--- src/rtl/program_loader_pkg.sv ---
// Shared processor constants: instruction-memory geometry, end-of-program marker
// and the loader state encoding.
package program_loader_pkg;

    localparam int unsigned ImemAddrW = 8;
    localparam int unsigned ImemDepth = 2 ** ImemAddrW;
    localparam logic [31:0] HaltWord  = 32'hFFFF_FFFF;

    typedef enum logic [2:0] {
        StIdle,
        StRecv,
        StWrite,
        StDone,
        StError
    } loader_state_e;

    // Big-endian assembly: earlier bytes end up in the more significant positions.
    function automatic logic [31:0] shift_in_byte(input logic [31:0] word,
                                                  input logic [7:0]  data);
        return {word[23:0], data};
    endfunction

endpackage

--- src/rtl/word_assembler.sv ---
// Collects four received bytes into one big-endian 32-bit word.
module word_assembler
    import program_loader_pkg::*;
(
    input  logic        clk_i,
    input  logic        rst_i,
    input  logic        clear_i,
    input  logic        enable_i,
    input  logic        valid_i,
    input  logic [7:0]  byte_i,
    output logic [31:0] word_o,
    output logic        word_ready_o
);

    logic [31:0] shift_q;
    logic [1:0]  cnt_q;
    logic        accept;

    assign accept = enable_i & valid_i;

    always_ff @(posedge clk_i) begin
        if (rst_i || clear_i) begin
            shift_q <= 32'd0;
            cnt_q   <= 2'd0;
        end else if (accept) begin
            shift_q <= shift_in_byte(shift_q, byte_i);
            cnt_q   <= cnt_q + 2'd1;
        end
    end

    assign word_o = shift_q;
    // Flags the cycle in which the fourth byte is taken; word_o holds the full word next cycle.
    assign word_ready_o = accept && (cnt_q == 2'd3);

endmodule

--- src/rtl/program_loader.sv ---
// Loads a byte stream into instruction memory, one 32-bit word per four bytes,
// holding the processor in reset until the end-of-program marker has been written.
module program_loader
    import program_loader_pkg::*;
#(
    parameter int unsigned ADDR_W    = ImemAddrW,
    parameter logic [31:0] HALT_WORD = HaltWord
) (
    input  logic              clk,
    input  logic              rst,
    input  logic              i_start,
    input  logic [7:0]        i_rx_data,
    input  logic              i_rx_valid,
    output logic              o_imem_wr_en,
    output logic [ADDR_W-1:0] o_imem_addr,
    output logic [31:0]       o_imem_data,
    output logic              o_cpu_rst,
    output logic              o_busy,
    output logic              o_done,
    output logic              o_overflow,
    output logic [ADDR_W:0]   o_word_count
);

    loader_state_e     state_q;
    logic [ADDR_W-1:0] addr_q;
    logic [ADDR_W:0]   count_q;
    logic              wr_en_q;
    logic              busy_q;
    logic              done_q;
    logic              overflow_q;
    logic              cpu_rst_q;

    logic [31:0] asm_word;
    logic        asm_ready;
    logic        asm_enable;
    logic        asm_clear;
    logic        session_idle;
    logic        word_is_halt;
    logic        addr_at_end;

    assign session_idle = (state_q == StIdle) || (state_q == StDone) || (state_q == StError);
    assign word_is_halt = (asm_word == HALT_WORD);
    assign addr_at_end  = (addr_q == '1);

    // A byte arriving during WRITE already belongs to the next word, unless the session ends here.
    assign asm_enable = (state_q == StRecv) ||
                        ((state_q == StWrite) && !word_is_halt && !addr_at_end);
    assign asm_clear  = session_idle && i_start;

    word_assembler u_word_assembler (
        .clk_i        (clk),
        .rst_i        (rst),
        .clear_i      (asm_clear),
        .enable_i     (asm_enable),
        .valid_i      (i_rx_valid),
        .byte_i       (i_rx_data),
        .word_o       (asm_word),
        .word_ready_o (asm_ready)
    );

    always_ff @(posedge clk) begin
        if (rst) begin
            state_q    <= StIdle;
            addr_q     <= '0;
            count_q    <= '0;
            wr_en_q    <= 1'b0;
            busy_q     <= 1'b0;
            done_q     <= 1'b0;
            overflow_q <= 1'b0;
            cpu_rst_q  <= 1'b1;
        end else begin
            wr_en_q <= 1'b0;
            unique case (state_q)
                StIdle, StDone, StError: begin
                    if (i_start) begin
                        state_q    <= StRecv;
                        addr_q     <= '0;
                        count_q    <= '0;
                        busy_q     <= 1'b1;
                        done_q     <= 1'b0;
                        overflow_q <= 1'b0;
                        cpu_rst_q  <= 1'b1;
                    end
                end
                StRecv: begin
                    if (asm_ready) begin
                        state_q <= StWrite;
                        wr_en_q <= 1'b1;
                    end
                end
                StWrite: begin
                    count_q <= count_q + (ADDR_W + 1)'(1);
                    if (word_is_halt) begin
                        state_q   <= StDone;
                        busy_q    <= 1'b0;
                        done_q    <= 1'b1;
                        cpu_rst_q <= 1'b0;
                    end else if (addr_at_end) begin
                        // Memory full: stop rather than wrap over the start of the program.
                        state_q    <= StError;
                        busy_q     <= 1'b0;
                        overflow_q <= 1'b1;
                    end else begin
                        state_q <= StRecv;
                        addr_q  <= addr_q + ADDR_W'(1);
                    end
                end
                default: begin
                    state_q <= StIdle;
                    busy_q  <= 1'b0;
                end
            endcase
        end
    end

    assign o_imem_wr_en = wr_en_q;
    assign o_imem_addr  = addr_q;
    assign o_imem_data  = asm_word;
    assign o_cpu_rst    = cpu_rst_q;
    assign o_busy       = busy_q;
    assign o_done       = done_q;
    assign o_overflow   = overflow_q;
    assign o_word_count = count_q;

endmodule
--- config.mk ---
export PLATFORM = asap7
export DESIGN_NAME = program_loader
export DESIGN_NICKNAME = d
export VERILOG_FILES = /design/src/rtl/program_loader_pkg.sv /design/src/rtl/word_assembler.sv /design/src/rtl/program_loader.sv
export SDC_FILE = /design/constraint.sdc
export NUM_CORES = 1
export LEC_CHECK = 0
export BUFFER_PORTS_ARGS = -buffer_cell BUFx2_ASAP7_75t_R
export CAP_MARGIN = 20
export CORE_ASPECT_RATIO = 0.8
export CORE_MARGIN = 1
export CORE_UTILIZATION = 35
export CORNER = TC
export DETAILED_ROUTE_END_ITERATION = 6
export PLACE_DENSITY = 0.6
export SYNTH_ARGS = -nofsm -noshare
export SYNTH_HDL_FRONTEND = slang
export SYNTH_HIERARCHICAL = 1
export SYNTH_MINIMUM_KEEP_SIZE = 0
export SYNTH_SLANG_ARGS = --single-unit
export TNS_END_PERCENT = 5
--- constraint.sdc ---
# times in ps, capacitances in fF
create_clock -name clk -period 427 [get_ports clk]
set_input_delay 21.35 -clock clk [delete_from_list [all_inputs] [get_ports clk]]
set_output_delay 21.35 -clock clk [all_outputs]
set_load 1 [all_outputs]
---- After elaboration in Yosys (flattened, before gate mapping) ----
Index checks and enable logic that the tools add are counted.
storage, ports and cells
  output and inout port bits .............. 54
  input bits .............................. 12
  register bits ........................... 59
  logic and storage cells ................. 73
operators by class
  eq/ne operators ......................... 14
  add/sub/neg operators ................... 3
  bitwise operators ....................... 2
  mux-type cells .......................... 24
  reduce and logical (&&, ||, !) cells .... 20
operators with widths
  cell                  number
  $eq 32x32->1 const B  1
  $mux 8                3
  $pmux 9 s2            1
  $pmux 8 s2            1
  $mux 3                4
  $ne 2x2->1 const B    6
  $add 9x1->9 const B   1
  $mux 1                9
  $mux 9                1
  $pmux 3 s3            1
  $add 8x1->8 const B   1
  $eq 8x8->1 const B    1
  $reduce_and 4->1      2
  $eq 3x2->1 const B    2
  $pmux 1 s2            3
  $reduce_and 3->1      2
  $logic_and 1x1->1     4
  $logic_or 1x1->1      4
  $reduce_and 2->1      2
  $eq 3x1->1 const B    1
  $eq 3x3->1 const B    1
  $logic_not 3->1       1
  $ne 3x3->1 const B    1
  $pmux 1 s3            1
  8 further kinds       9

---- Depth between registers and ports, before layout ----
Gate-level depths: netlist of run 1.
  depth in word-level cells ............... 9
  mapped depth ............................ 14
  mapped depth without buffers ............ 12

---- Cells and area by module ----
Netlist of run 1, hierarchy kept.
by module, submodules not included
  module          sequential area each (µm²)  cells each  area each (µm²)  instances
  program_loader  7.290                       169         20.310           1
  word_assembler  9.914                       148         19.902           1

---- Least setup slack after synthesis of run 1 ----
No wires, ideal clock.
  path type ............................... register to register
  start ................................... register addr_q[1] (netlist: o_imem_addr[1])
  end ..................................... register state_q[0]
  path buffers ............................ 1
  slack ................................... 13.8 ps
  stages on the path, launching flop included .. 13
  period minus slack after synthesis ...... 413.2 ps
  setup time .............................. 20.4 ps
  data arrival time ....................... 392.9 ps
  data required time ...................... 406.6 ps
  cells stage by stage .................... DFFHQNx1 OR4x1 OR5x1 NAND2x2 OR2x4 NAND2x1 NAND2x2 BUFx6f OR3x1 INVx1 OAI22x1 OA21x2 AND3x1
on the way
  cells in the longest elaborated chain, start to end .. 8
  elaborated cells on any way between the ends .. 11
  those cells by class .................... 2 x eq/ne; 3 x mux; 1 x bitwise; 5 x reduce/logical
ends and longest elaborated chain
  item                        line                   RTL
  start, declared             program_loader.sv:25   logic [ADDR_W-1:0] addr_q;
  start signal, assigned      program_loader.sv:105  addr_q <= addr_q + ADDR_W'(1);
  $eq 8x8->1                  program_loader.sv:43   assign addr_at_end = (addr_q == '1);
  $logic_not 1->1             program_loader.sv:47   ((state_q == StWrite) && !word_is_halt && !addr_at_end);
  $logic_and 1x1->1           program_loader.sv:47
  $logic_or 1x1->1            program_loader.sv:46   assign asm_enable = (state_q == StRecv) ||
  named net asm_enable        program_loader.sv:35   logic asm_enable;
  $and 1x1->1                 word_assembler.sv:19   assign accept = enable_i & valid_i;
  $logic_and 1x1->1           word_assembler.sv:33   assign word_ready_o = accept && (cnt_q == 2'd3);
  named net asm_ready         program_loader.sv:34   logic asm_ready;
  $ne 2x2->1 (no line)        --
  $reduce_and 2->1 (no line)  --
  end signal, assigned        program_loader.sv:63   state_q <= StIdle;
  end signal, assigned        program_loader.sv:76   state_q <= StRecv;
  end signal, assigned        program_loader.sv:87   state_q <= StWrite;
  end, declared               program_loader.sv:24   loader_state_e state_q;
The timed path passes the listed nets, and every way through them passes these cells.
A chain may end at the register's enable or synchronous reset.

---- Worst setup path in the final report of run 1 ----
  start ................................... register addr_q[2] (netlist: o_imem_addr[2])
  end ..................................... register u_word_assembler.shift_q[7] (netlist: u_word_assembler/word_o[7])
on the way
  cells in the longest elaborated chain, start to end .. 5
ends and longest elaborated chain
  item                  line                  RTL
  $eq 8x8->1            program_loader.sv:43
  $logic_not 1->1       program_loader.sv:47
  $logic_and 1x1->1     program_loader.sv:47
  $logic_or 1x1->1      program_loader.sv:46
  named net asm_enable  program_loader.sv:35
  $and 1x1->1           word_assembler.sv:19
  end signal, assigned  word_assembler.sv:26  shift_q <= shift_in_byte(shift_q, byte_i);
  end, declared         word_assembler.sv:15  logic [31:0] shift_q;
The timed path passes the listed nets, and every way through them passes these cells.

==> qor.csv, run 1 <==
stage;metric;value;unit
worst_setup_path;CP max-delay cell;DFFHQNx1;
hold_path;min-delay worst type;in2reg;
worst_setup_path;Critical Path AT;459;ps
timing;Final Hold Vio Count;0;
timing;Slew Limit Fails;0;
clock_tree;clock buffer depth;2;
timing;endpoints failing setup;0;
detailed_routing;WL M2;345;um
floorplan;die height;11.59;um
final_layout;Area Growth Syn to Fin;22.04;%
synth;post-synthesis average cell area;0.1269;um^2
floorplan;Rows;35;
timing;Final Cycle Share;94.41;%
timing;highest clock rate;2480;MHz
clock_tree;Clock Sinks;59;
clock_tree;TritonCTS buffer count;9;
timing;Rel. slew slack;43.65;%
clock_tree;setup repair bufs after CTS;0;
global_route;Total GRT Usage;6.065;%
worst_setup_path;Slowest Stage Delay on Critical Path;65;ps
clock_tree;H-tree depth;3;
worst_setup_path;CP max FO;66;
worst_setup_path;Data required, critical path;482;ps
final_layout;most common cell after layout, fill and taps aside;BUFx2;
worst_setup_path;CP Capture Type;flop;
place;PortBufs;65;
flow_run;max-capacitance violation count;0;
clock_tree;CTS tree;done;
floorplan;die width;13.98;um
synth;post-synth top area cell;DFFHQNx1;
global_route;largest net degree at the start of global routing;67;
detailed_routing;drt drc;0;
place;Post-Place Worst Slack;26.55;ps
detailed_routing;WL/cell;1.660;um
floorplan;initial core utilization;35.66;%
detailed_routing;DR pass1 iterations;3;
detailed_routing;M3 WL;333;um
outcome;outcome;complete, no violations;
synth;Synth Warn #;33;
detailed_routing;initial DRC count;60;
floorplan;total die area;162.0;um^2
global_route;grt ovf;0;
final_layout;fraction of layout cells with a size suffix above 1;39.95;%
detailed_routing;DRT Wirelength;777;um
global_route;first-pass GRT wire length;1.271;mm
synth;top cell type's share of synthesized area;42.78;%
worst_setup_path;kind of critical path;reg2reg;
power;Power Dens Cells;9770;nW/um^2
timing;Setup WS post-layout;23.85;ps
clock_tree;Root Driver;BUFx4;
worst_setup_path;Worst R2R Setup Slack;24;ps
detailed_routing;M4 wire length;61;um
clock_tree;Post-CTS Hold Buffers;10;
timing;minimum clock period;403.2;ps
final_layout;Post-Layout Cell Count;468;
timing;worst slew pin tran;180.3;ps
timing;RSZ-0062 raised after global routing;no;
clock_tree;clk slew on worst S/H paths;21;ps
place;gpl congestion;0.5638;
final_layout;Ant. Diodes;0;
synth;#FFs+latches synth;59;
timing;Setup TNS Final;0;ps
synth;Mapped Cells;317;
floorplan;core area;112.8;um^2
place;dpl hpwl;568.4;um
synth;Syn Nets;329;
worst_setup_path;crit path cell chain;OR4x1 -> OR5x1 -> NAND2x2 -> OR2x4 -> NAND2x1 -> NAND2x2 -> BUFx6f -> NAND2x1 -> OA211x2;
detailed_routing;Detail Route Antenna Nets;0;
synth;top post-synthesis cells by area;DFFHQNx1, OA211x2, NAND2x1;
clock_tree;Clock Latency Late Sink;61;ps
timing;Final Skew;3.901;ps
floorplan;I/O Pins;66;
detailed_routing;via count;2941;
detailed_routing;vias per inst;6.284;
final_layout;commonest cells after routing, fill and taps aside;BUFx2, INVx1, DFFHQNx1, NAND2x1, OA211x2;
power;peak supply drop;2.278;mV
global_route;vias in the first global route;2771;
worst_setup_path;startpoint class of the critical path;flop;
final_layout;Final nets;405;
place;DP Cell Count;442;
clock_tree;CTS resizes;0;
power;P_leak;46.04;nW
synth;post-synth design cell area;40.21;um^2
synth;library cells used by synthesis;34;
power;Total Power;479.5;uW
synth;register area share after synthesis;42.78;%
[metrics by stage]
stage          area [um^2]  hold slack [ps]  util (%)
3_5_place_dp         45.84            54.00     40.65
6_report             49.08            7.259     43.52
5_1_grt              49.08            4.295     43.52
4_1_cts              49.08            6.053     43.52
2_1_floorplan        40.21            31.03         -
3_3_place_gp         45.84            53.69     40.65
[power by group]
group          switching (mW)  internal, mW  leakage [nW]
combinational          0.0593        0.0484          29.6
clock                  0.0608         0.114          3.46
sequential             0.0105         0.186          13.0
total                   0.130         0.349          46.0
[Yosys cell counts (all sizes together)]
cell,instances
AO21,8
XOR2,1
AOI211,2
AND5,4
AO32,1
DFFHQN,59
OA211,34
INV,63
OR4,10
AND2,5
OAI22,1
OA21,8
OAI21,5
AND3,8
AND4,5
OR3,13
BUF,16
NOR2,10
OR2,4
AO221,1
XNOR2,2
NAND3,1
NAND2,44
AOI21,9
OR5,3
[state kept, by name, indices dropped and copies added (netlist names)]
register                 cells
u_word_assembler/word_o     32
o_word_count                 9
o_overflow                   1
o_busy                       1
state_q                      3
o_done                       1
u_word_assembler/cnt_q       2
o_imem_addr                  8
o_cpu_rst                    1
o_imem_wr_en                 1
[final timing paths]
check                 start                         end  cells past startpoint
min            i_rx_data[7]  u_word_assembler/word_o[7]                      3
max          o_imem_addr[2]  u_word_assembler/word_o[7]                      9
max reg2reg  o_imem_addr[2]  u_word_assembler/word_o[7]                      9
min reg2reg      o_overflow                  o_overflow                      1
[per-layer routing]
| layer | vias to the layer above | share of wire, % | global-route usage, % |
|---|---|---|---|
| M7 | - | 0 | 0 |
| M1 | 1208 | - | - |
| M2 | 1527 | 44 | 14.73 |
| M6 | 0 | 0 | 0 |
| M5 | 0 | 4.8 | 2.395 |
| M3 | 148 | 43 | 10.31 |
| M4 | 58 | 7.9 | 2.560 |
[cell type report]
class / instances / area [um^2]
clock buffers: 16 / 2.508
fillers: 583 / 63.70
inverters: 63 / 2.756
multi-input cells: 179 / 18.52
flip-flops and latches: 59 / 17.20
well taps: 70 / 2.041
repair buffers: 81 / 6.051
[critical path: cells and delay by family (launching register included)]
kind	cells	cell delay, ps
compound gates	1	41
simple gates	7	225
flops	1	65
buf+inv	1	51
[logic make-up (layout without fill, tap and decap cells)]
logic type / after synthesis / in the layout / share of synthesized area, %
xor+xnor: 3 / 3 / 1.233
buf+inv: 79 / 160 / 11.17
simple gates: 107 / 107 / 25.24
compound gates: 69 / 69 / 19.58
flops: 59 / 59 / 42.78
No activity file was read; power rests on OpenSTA's default activity.
==> run 2: changes to the inputs <==
==> constraint.sdc (replaced) <==
# times in ps, capacitances in fF
create_clock -name clk -period 427 [get_ports clk]
set_input_delay 21.35 -clock clk [delete_from_list [all_inputs] [get_ports clk]]
set_output_delay 21.35 -clock clk [all_outputs]
set_load 10 [all_outputs]
==> qor.csv, run 2 (synthesis gave the netlist of run 1 again) <==
stage;metric;value;unit;change
outcome;outcome;complete, no violations;;
timing;RSZ-0062 raised after global routing;no;;
timing;worst slew pin tran;176.2;ps;-4.090 ps
global_route;grt ovf;0;;unchanged
detailed_routing;drt drc;0;;unchanged
place;PortBufs;65;;unchanged
detailed_routing;vias per inst;6.176;;-1.7%
clock_tree;clk slew on worst S/H paths;20;ps;about the same
clock_tree;TritonCTS buffer count;9;;unchanged
hold_path;min-delay worst type;in2reg;;
detailed_routing;initial DRC count;70;;+17%
timing;highest clock rate;2491;MHz;+0.41%
power;Total Power;469.7;uW;-2.0%
hold_path;hold path depth;2;;-1
timing;hold_ws;1.663;ps;-5.596 ps
place;gpl congestion;0.5569;;-1.2%
floorplan;die width;13.98;um;unchanged
power;P_leak;45.86;nW;-0.38%
final_layout;fraction of layout cells with a size suffix above 1;43.54;%;+3.6 points
timing;minimum clock period;401.5;ps;-1.637 ps
floorplan;I/O Pins;66;;unchanged
global_route;M3 Use GR;9.776;%;-0.53 points
global_route;largest net degree at the start of global routing;67;;unchanged
worst_setup_path;Critical Path AT;456;ps;-3 ps
floorplan;initial core utilization;35.66;%;unchanged
detailed_routing;WL/cell;1.652;um;-0.52%
worst_setup_path;Data required, critical path;482;ps;about the same
timing;Final Hold Vio Count;0;;unchanged
place;Post-Place Worst Slack;27.94;ps;+1.390 ps
timing;Final Cycle Share;94.03;%;-0.38 points
timing;Rel. slew slack;44.92;%;+1.3 points
clock_tree;CTS tree;done;;
detailed_routing;via count;2872;;-2.3%
global_route;M4 usage;1.895;%;-0.66 points
clock_tree;Clock Latency Late Sink;60;ps;about the same
clock_tree;clock buffer depth;2;;unchanged
global_route;first-pass GRT wire length;1.265;mm;-0.47%
power;peak supply drop;1.908;mV;-16%
global_route;M2 Usage GRT;14.81;%;+0.078 points
place;dpl hpwl;570.3;um;+0.33%
detailed_routing;Detail Route Antenna Nets;0;;unchanged
detailed_routing;DRT Wirelength;768;um;-1.2%
final_layout;Ant. Diodes;0;;unchanged
final_layout;Area Growth Syn to Fin;20.74;%;
clock_tree;H-tree depth;3;;unchanged
floorplan;core area;112.8;um^2;unchanged
final_layout;most common cell after layout, fill and taps aside;BUFx2;;
floorplan;Rows;35;;unchanged
flow_run;max-capacitance violation count;0;;unchanged
clock_tree;Clock Sinks;59;;unchanged
floorplan;die height;11.59;um;unchanged
global_route;Total GRT Usage;5.952;%;-0.11 points
global_route;Most Used Layer, Global Route;M2;;
timing;Setup WS post-layout;25.49;ps;+1.637 ps
global_route;vias in the first global route;2786;;+0.54%
worst_setup_path;CP Capture Type;flop;;
worst_setup_path;kind of critical path;reg2reg;;
clock_tree;setup repair bufs after CTS;0;;unchanged
final_layout;max reg flops;32;;unchanged
detailed_routing;DR pass1 iterations;3;;unchanged
clock_tree;Root Driver;BUFx4;;
worst_setup_path;FF-to-FF path depth;9;;unchanged
final_layout;commonest cells after routing, fill and taps aside;BUFx2, DFFHQNx1, INVx1, NAND2x1, OA211x2;;
final_layout;Final nets;404;;-0.25%
timing;endpoints failing setup;0;;unchanged
timing;Slew Limit Fails;0;;unchanged
timing;Setup TNS Final;0;ps;unchanged
worst_setup_path;CP max FO;66;;unchanged
floorplan;total die area;162.0;um^2;unchanged
worst_setup_path;startpoint class of the critical path;flop;;
timing;Final Skew;3.550;ps;-0.3515 ps
power;Power Dens Cells;9674;nW/um^2;-0.98%
## run 2: critical path, stage by stage, from the launching register on
cell and delay, ps:
DFFHQNx1 65, OR4x1 56, OR5x1 62, NAND2x2 29, OR2x4 34, NAND2x1 13
NAND2x2 15, BUFx6f 46, NAND2x1 16, OA211x2 41
## run 2: worst paths after layout
| path | startpoint | to | slack [ps] |
|---|---|---|---|
| max reg2reg | o_imem_addr[2] | u_word_assembler/word_o[7] | 25 |
| min reg2reg | o_overflow | o_overflow | 55 |
| max | o_imem_addr[2] | u_word_assembler/word_o[7] | 25 |
| min | rst | o_word_count[1] | 2 |
## run 2: cell type report
cell class,count,area (um^2)
fill,592,64.22
multi-input combinational,179,18.52
sequential,59,17.20
timing repair buffer,80,5.978
inverter,63,3.222
tap,70,2.041
clock buffer,13,1.516
clock inverter,1,0.07290
## run 2: what timing repair did
action / in CTS / in global routing
hold buffers: 9 / 0
endpoints found under the hold margin: 9 / 0
gates resized for setup: 0 / 0
## run 2: layer usage
metal  wire (um)  vias up
M5            43        0
M1             -     1204
M6             0        0
M7             0        -
M3           319      130
M2           351     1490
M4            55       48
## run 2: through the flow
| step | std cells | util (%) | instance area, um^2 |
|---|---|---|---|
| after floorplan | 317 | - | 40.74 |
| after global placement | 442 | 41.06 | 46.31 |
| after detailed placement | 442 | 41.06 | 46.31 |
| after CTS | 465 | 43.05 | 48.55 |
| after global routing | 465 | 43.05 | 48.55 |
| final | 465 | 43.05 | 48.55 |
## run 2: power by group
group	leakage, nW	switching [mW]	internal, mW
Clock	1.97	0.0569	0.0648
Combinational	30.9	0.0991	0.0498
Sequential	13.0	0.0128	0.186
Total	45.9	0.169	0.301
==> run 3: changes to the inputs <==
- PLACE_DENSITY: 0.6 -> 0.58
- clock period: 427 -> 520 ps (I/O delays scaled with it)
==> qor.csv, run 3 (synthesis gave the netlist of run 1 again) <==
stage;metric;value;unit;change
final_layout;Ant. Diodes;0;;unchanged
final_layout;max reg flops;32;;unchanged
clock_tree;clock buffer depth;2;;unchanged
clock_tree;Post-CTS Hold Buffers;9;;unchanged
detailed_routing;via count;2939;;+2.3%
final_layout;Final nets;399;;-1.2%
clock_tree;Clock Latency Late Sink;61;ps;about the same
floorplan;die height;11.59;um;unchanged
worst_setup_path;kind of critical path;reg2reg;;
outcome;outcome;complete, no violations;;
final_layout;Seq. cell area;17.20;um^2;unchanged
place;gpl congestion;0.5259;;-5.6%
clock_tree;clk slew on worst S/H paths;21;ps;about the same
detailed_routing;Detail Route Antenna Nets;0;;unchanged
clock_tree;H-tree depth;3;;unchanged
final_layout;most common cell after layout, fill and taps aside;BUFx2;;
place;PortBufs;65;;unchanged
clock_tree;CTS tree;done;;
global_route;first-pass GRT wire length;1.267;mm;+0.16%
final_layout;Fillers;589;;-0.51%
final_layout;fraction of layout cells with a size suffix above 1;39.03;%;-4.5 points
worst_setup_path;reg-to-reg startpoint;u_word_assembler/word_o[15];;
final_layout;area of the multi-input gates;18.52;um^2;unchanged
power;sw frac;32.71;%;-3.2 points
final_layout;Post-Layout Cell Count;462;;-0.65%
timing;Final Cycle Share;82.60;%;-11 points
clock_tree;CTS resizes;0;;unchanged
detailed_routing;drt drc;0;;unchanged
worst_setup_path;CP Capture Type;flop;;
place;DP Cell Count;437;;-1.1%
detailed_routing;WL M2;363;um;+3.4%
global_route;grt ovf;0;;unchanged
global_route;vias in the first global route;2710;;-2.7%
timing;RSZ-0062 raised after global routing;no;;
global_route;Total GRT Usage;6.058;%;+0.11 points
floorplan;I/O Pins;66;;unchanged
worst_setup_path;CP max FO;66;;unchanged
hold_path;hold path depth;2;;unchanged
flow_run;max-capacitance violation count;0;;unchanged
floorplan;core area;112.8;um^2;unchanged
clock_tree;setup repair bufs after CTS;0;;unchanged
worst_setup_path;Worst R2R Setup Slack;90;ps;+65 ps
hold_path;min-delay src;rst;;
power;Comb pwr share;28.0;%;-3.7 points
detailed_routing;WL/cell;1.716;um;+3.9%
worst_setup_path;FF-to-FF path depth;10;;+1
worst_setup_path;startpoint class of the critical path;flop;;
power;Power Dens Cells;8828;nW/um^2;-8.7%
power;peak supply drop;1.847;mV;-3.2%
timing;minimum clock period;429.5;ps;+28.03 ps
timing;Slew Limit Fails;0;;unchanged
timing;endpoints failing setup;0;;unchanged
clock_tree;TritonCTS buffer count;9;;unchanged
floorplan;die width;13.98;um;unchanged
power;clock share of power;34.3;%;+8.4 points
power;Seq pwr share;37.7;%;-4.7 points
place;dpl hpwl;573.8;um;+0.61%
hold_path;Hold EP;o_word_count[1];;
power;Psw;140.4;uW;-17%
worst_setup_path;Data required, critical path;577;ps;+95 ps
detailed_routing;M4 wire length;60;um;+9.1%
clock_tree;Root Driver;BUFx4;;
power;Internal Dissipation;288.7;uW;-4.0%
floorplan;total die area;162.0;um^2;unchanged
worst_setup_path;Critical R2R Capture;u_word_assembler/word_o[19];;
timing;highest clock rate;2328;MHz;-6.5%
power;P_leak;45.19;nW;-1.5%
detailed_routing;vias per inst;6.361;;+3.0%
detailed_routing;DR pass1 iterations;3;;unchanged
detailed_routing;M3 WL;335;um;+5.0%
timing;Final Skew;3.958;ps;+0.4087 ps
detailed_routing;DRT Wirelength;793;um;+3.3%
hold_path;min-delay worst type;in2reg;;
timing;worst slew pin tran;187.7;ps;+11.47 ps
worst_setup_path;Critical Path AT;486;ps;+30 ps
final_layout;Area Growth Syn to Fin;20.88;%;
final_layout;commonest cells after routing, fill and taps aside;BUFx2, INVx1, DFFHQNx1, NAND2x1, OA211x2;;
timing;Setup TNS Final;0;ps;unchanged
timing;Rel. slew slack;41.34;%;-3.6 points
clock_tree;Clock Sinks;59;;unchanged
detailed_routing;initial DRC count;72;;+2.9%
global_route;largest net degree at the start of global routing;67;;unchanged
timing;Final Hold Vio Count;0;;unchanged
floorplan;initial core utilization;35.66;%;unchanged
floorplan;Rows;35;;unchanged
## run 3: cell types whose count changed in the layout (fill, tap and decap cells not counted), sizes merged
cell | before | now
BUF | 93 | 91
INV | 64 | 63
## run 3: worst max-delay path: stages, from the launching register on
cell,delay (ps)
DFFHQNx1,57
INVx1,20
AND4x1,35
AND5x1,44
AND4x1,66
OR2x4,48
NAND2x1,13
NAND2x2,16
BUFx6f,49
NAND2x1,17
OA211x2,41
## run 3: how the worst max path moves through the flow
stage                                     start                     endpoint  slack, ps  depth (start not counted)
global placement    u_word_assembler/word_o[12]    u_word_assembler/cnt_q[0]         97                         10
CTS                 u_word_assembler/word_o[15]    u_word_assembler/cnt_q[0]         97                         10
global route         u_word_assembler/word_o[3]  u_word_assembler/word_o[19]         76                         10
finish              u_word_assembler/word_o[15]  u_word_assembler/word_o[19]         90                         10
floorplan           u_word_assembler/word_o[13]                   state_q[0]         62                         14
detailed placement  u_word_assembler/word_o[15]    u_word_assembler/cnt_q[0]         95                         10
## run 3: metal layers
metal | share of wire (%) | up-vias | GRT usage, %
M5 | 4.2 | 0 | 2.241
M6 | 0 | 0 | 0
M1 | - | 1196 | -
M7 | 0 | - | 0
M3 | 42 | 145 | 10.27
M4 | 7.6 | 46 | 2.732
M2 | 46 | 1552 | 14.70
## run 3: metrics by stage
step                      util (%)  total power, mW  hold WS [ps]  area, um^2  worst slack, ps
after floorplan                  -           0.2741         35.68       40.21            61.70
after global placement       40.26           0.2867         54.58       45.40            97.07
after detailed placement     40.26           0.2865         54.16       45.40            95.21
after CTS                    43.10           0.4317         5.347       48.61            97.12
after global routing         43.10           0.4408         4.710       48.61            76.41
final                        43.10           0.4291         7.234       48.61            90.45
## run 3: power by group through the flow
stage          Combinational [mW]  Clock [mW]  Sequential, mW
6_report                    0.120       0.147           0.162
2_1_floorplan               0.108           0           0.166
3_3_place_gp                0.119           0           0.167
5_1_grt                     0.125       0.153           0.162
4_1_cts                     0.121       0.149           0.162
3_5_place_dp                0.119           0           0.167
## run 3: cell type report
cell class,count,area share (%)
Multi-Input combinational cell,179,38.09
Sequential cell,59,35.39
Timing Repair Buffer,75,11.40
Inverter,63,5.669
Clock buffer,16,5.249
Tap cell,70,4.199
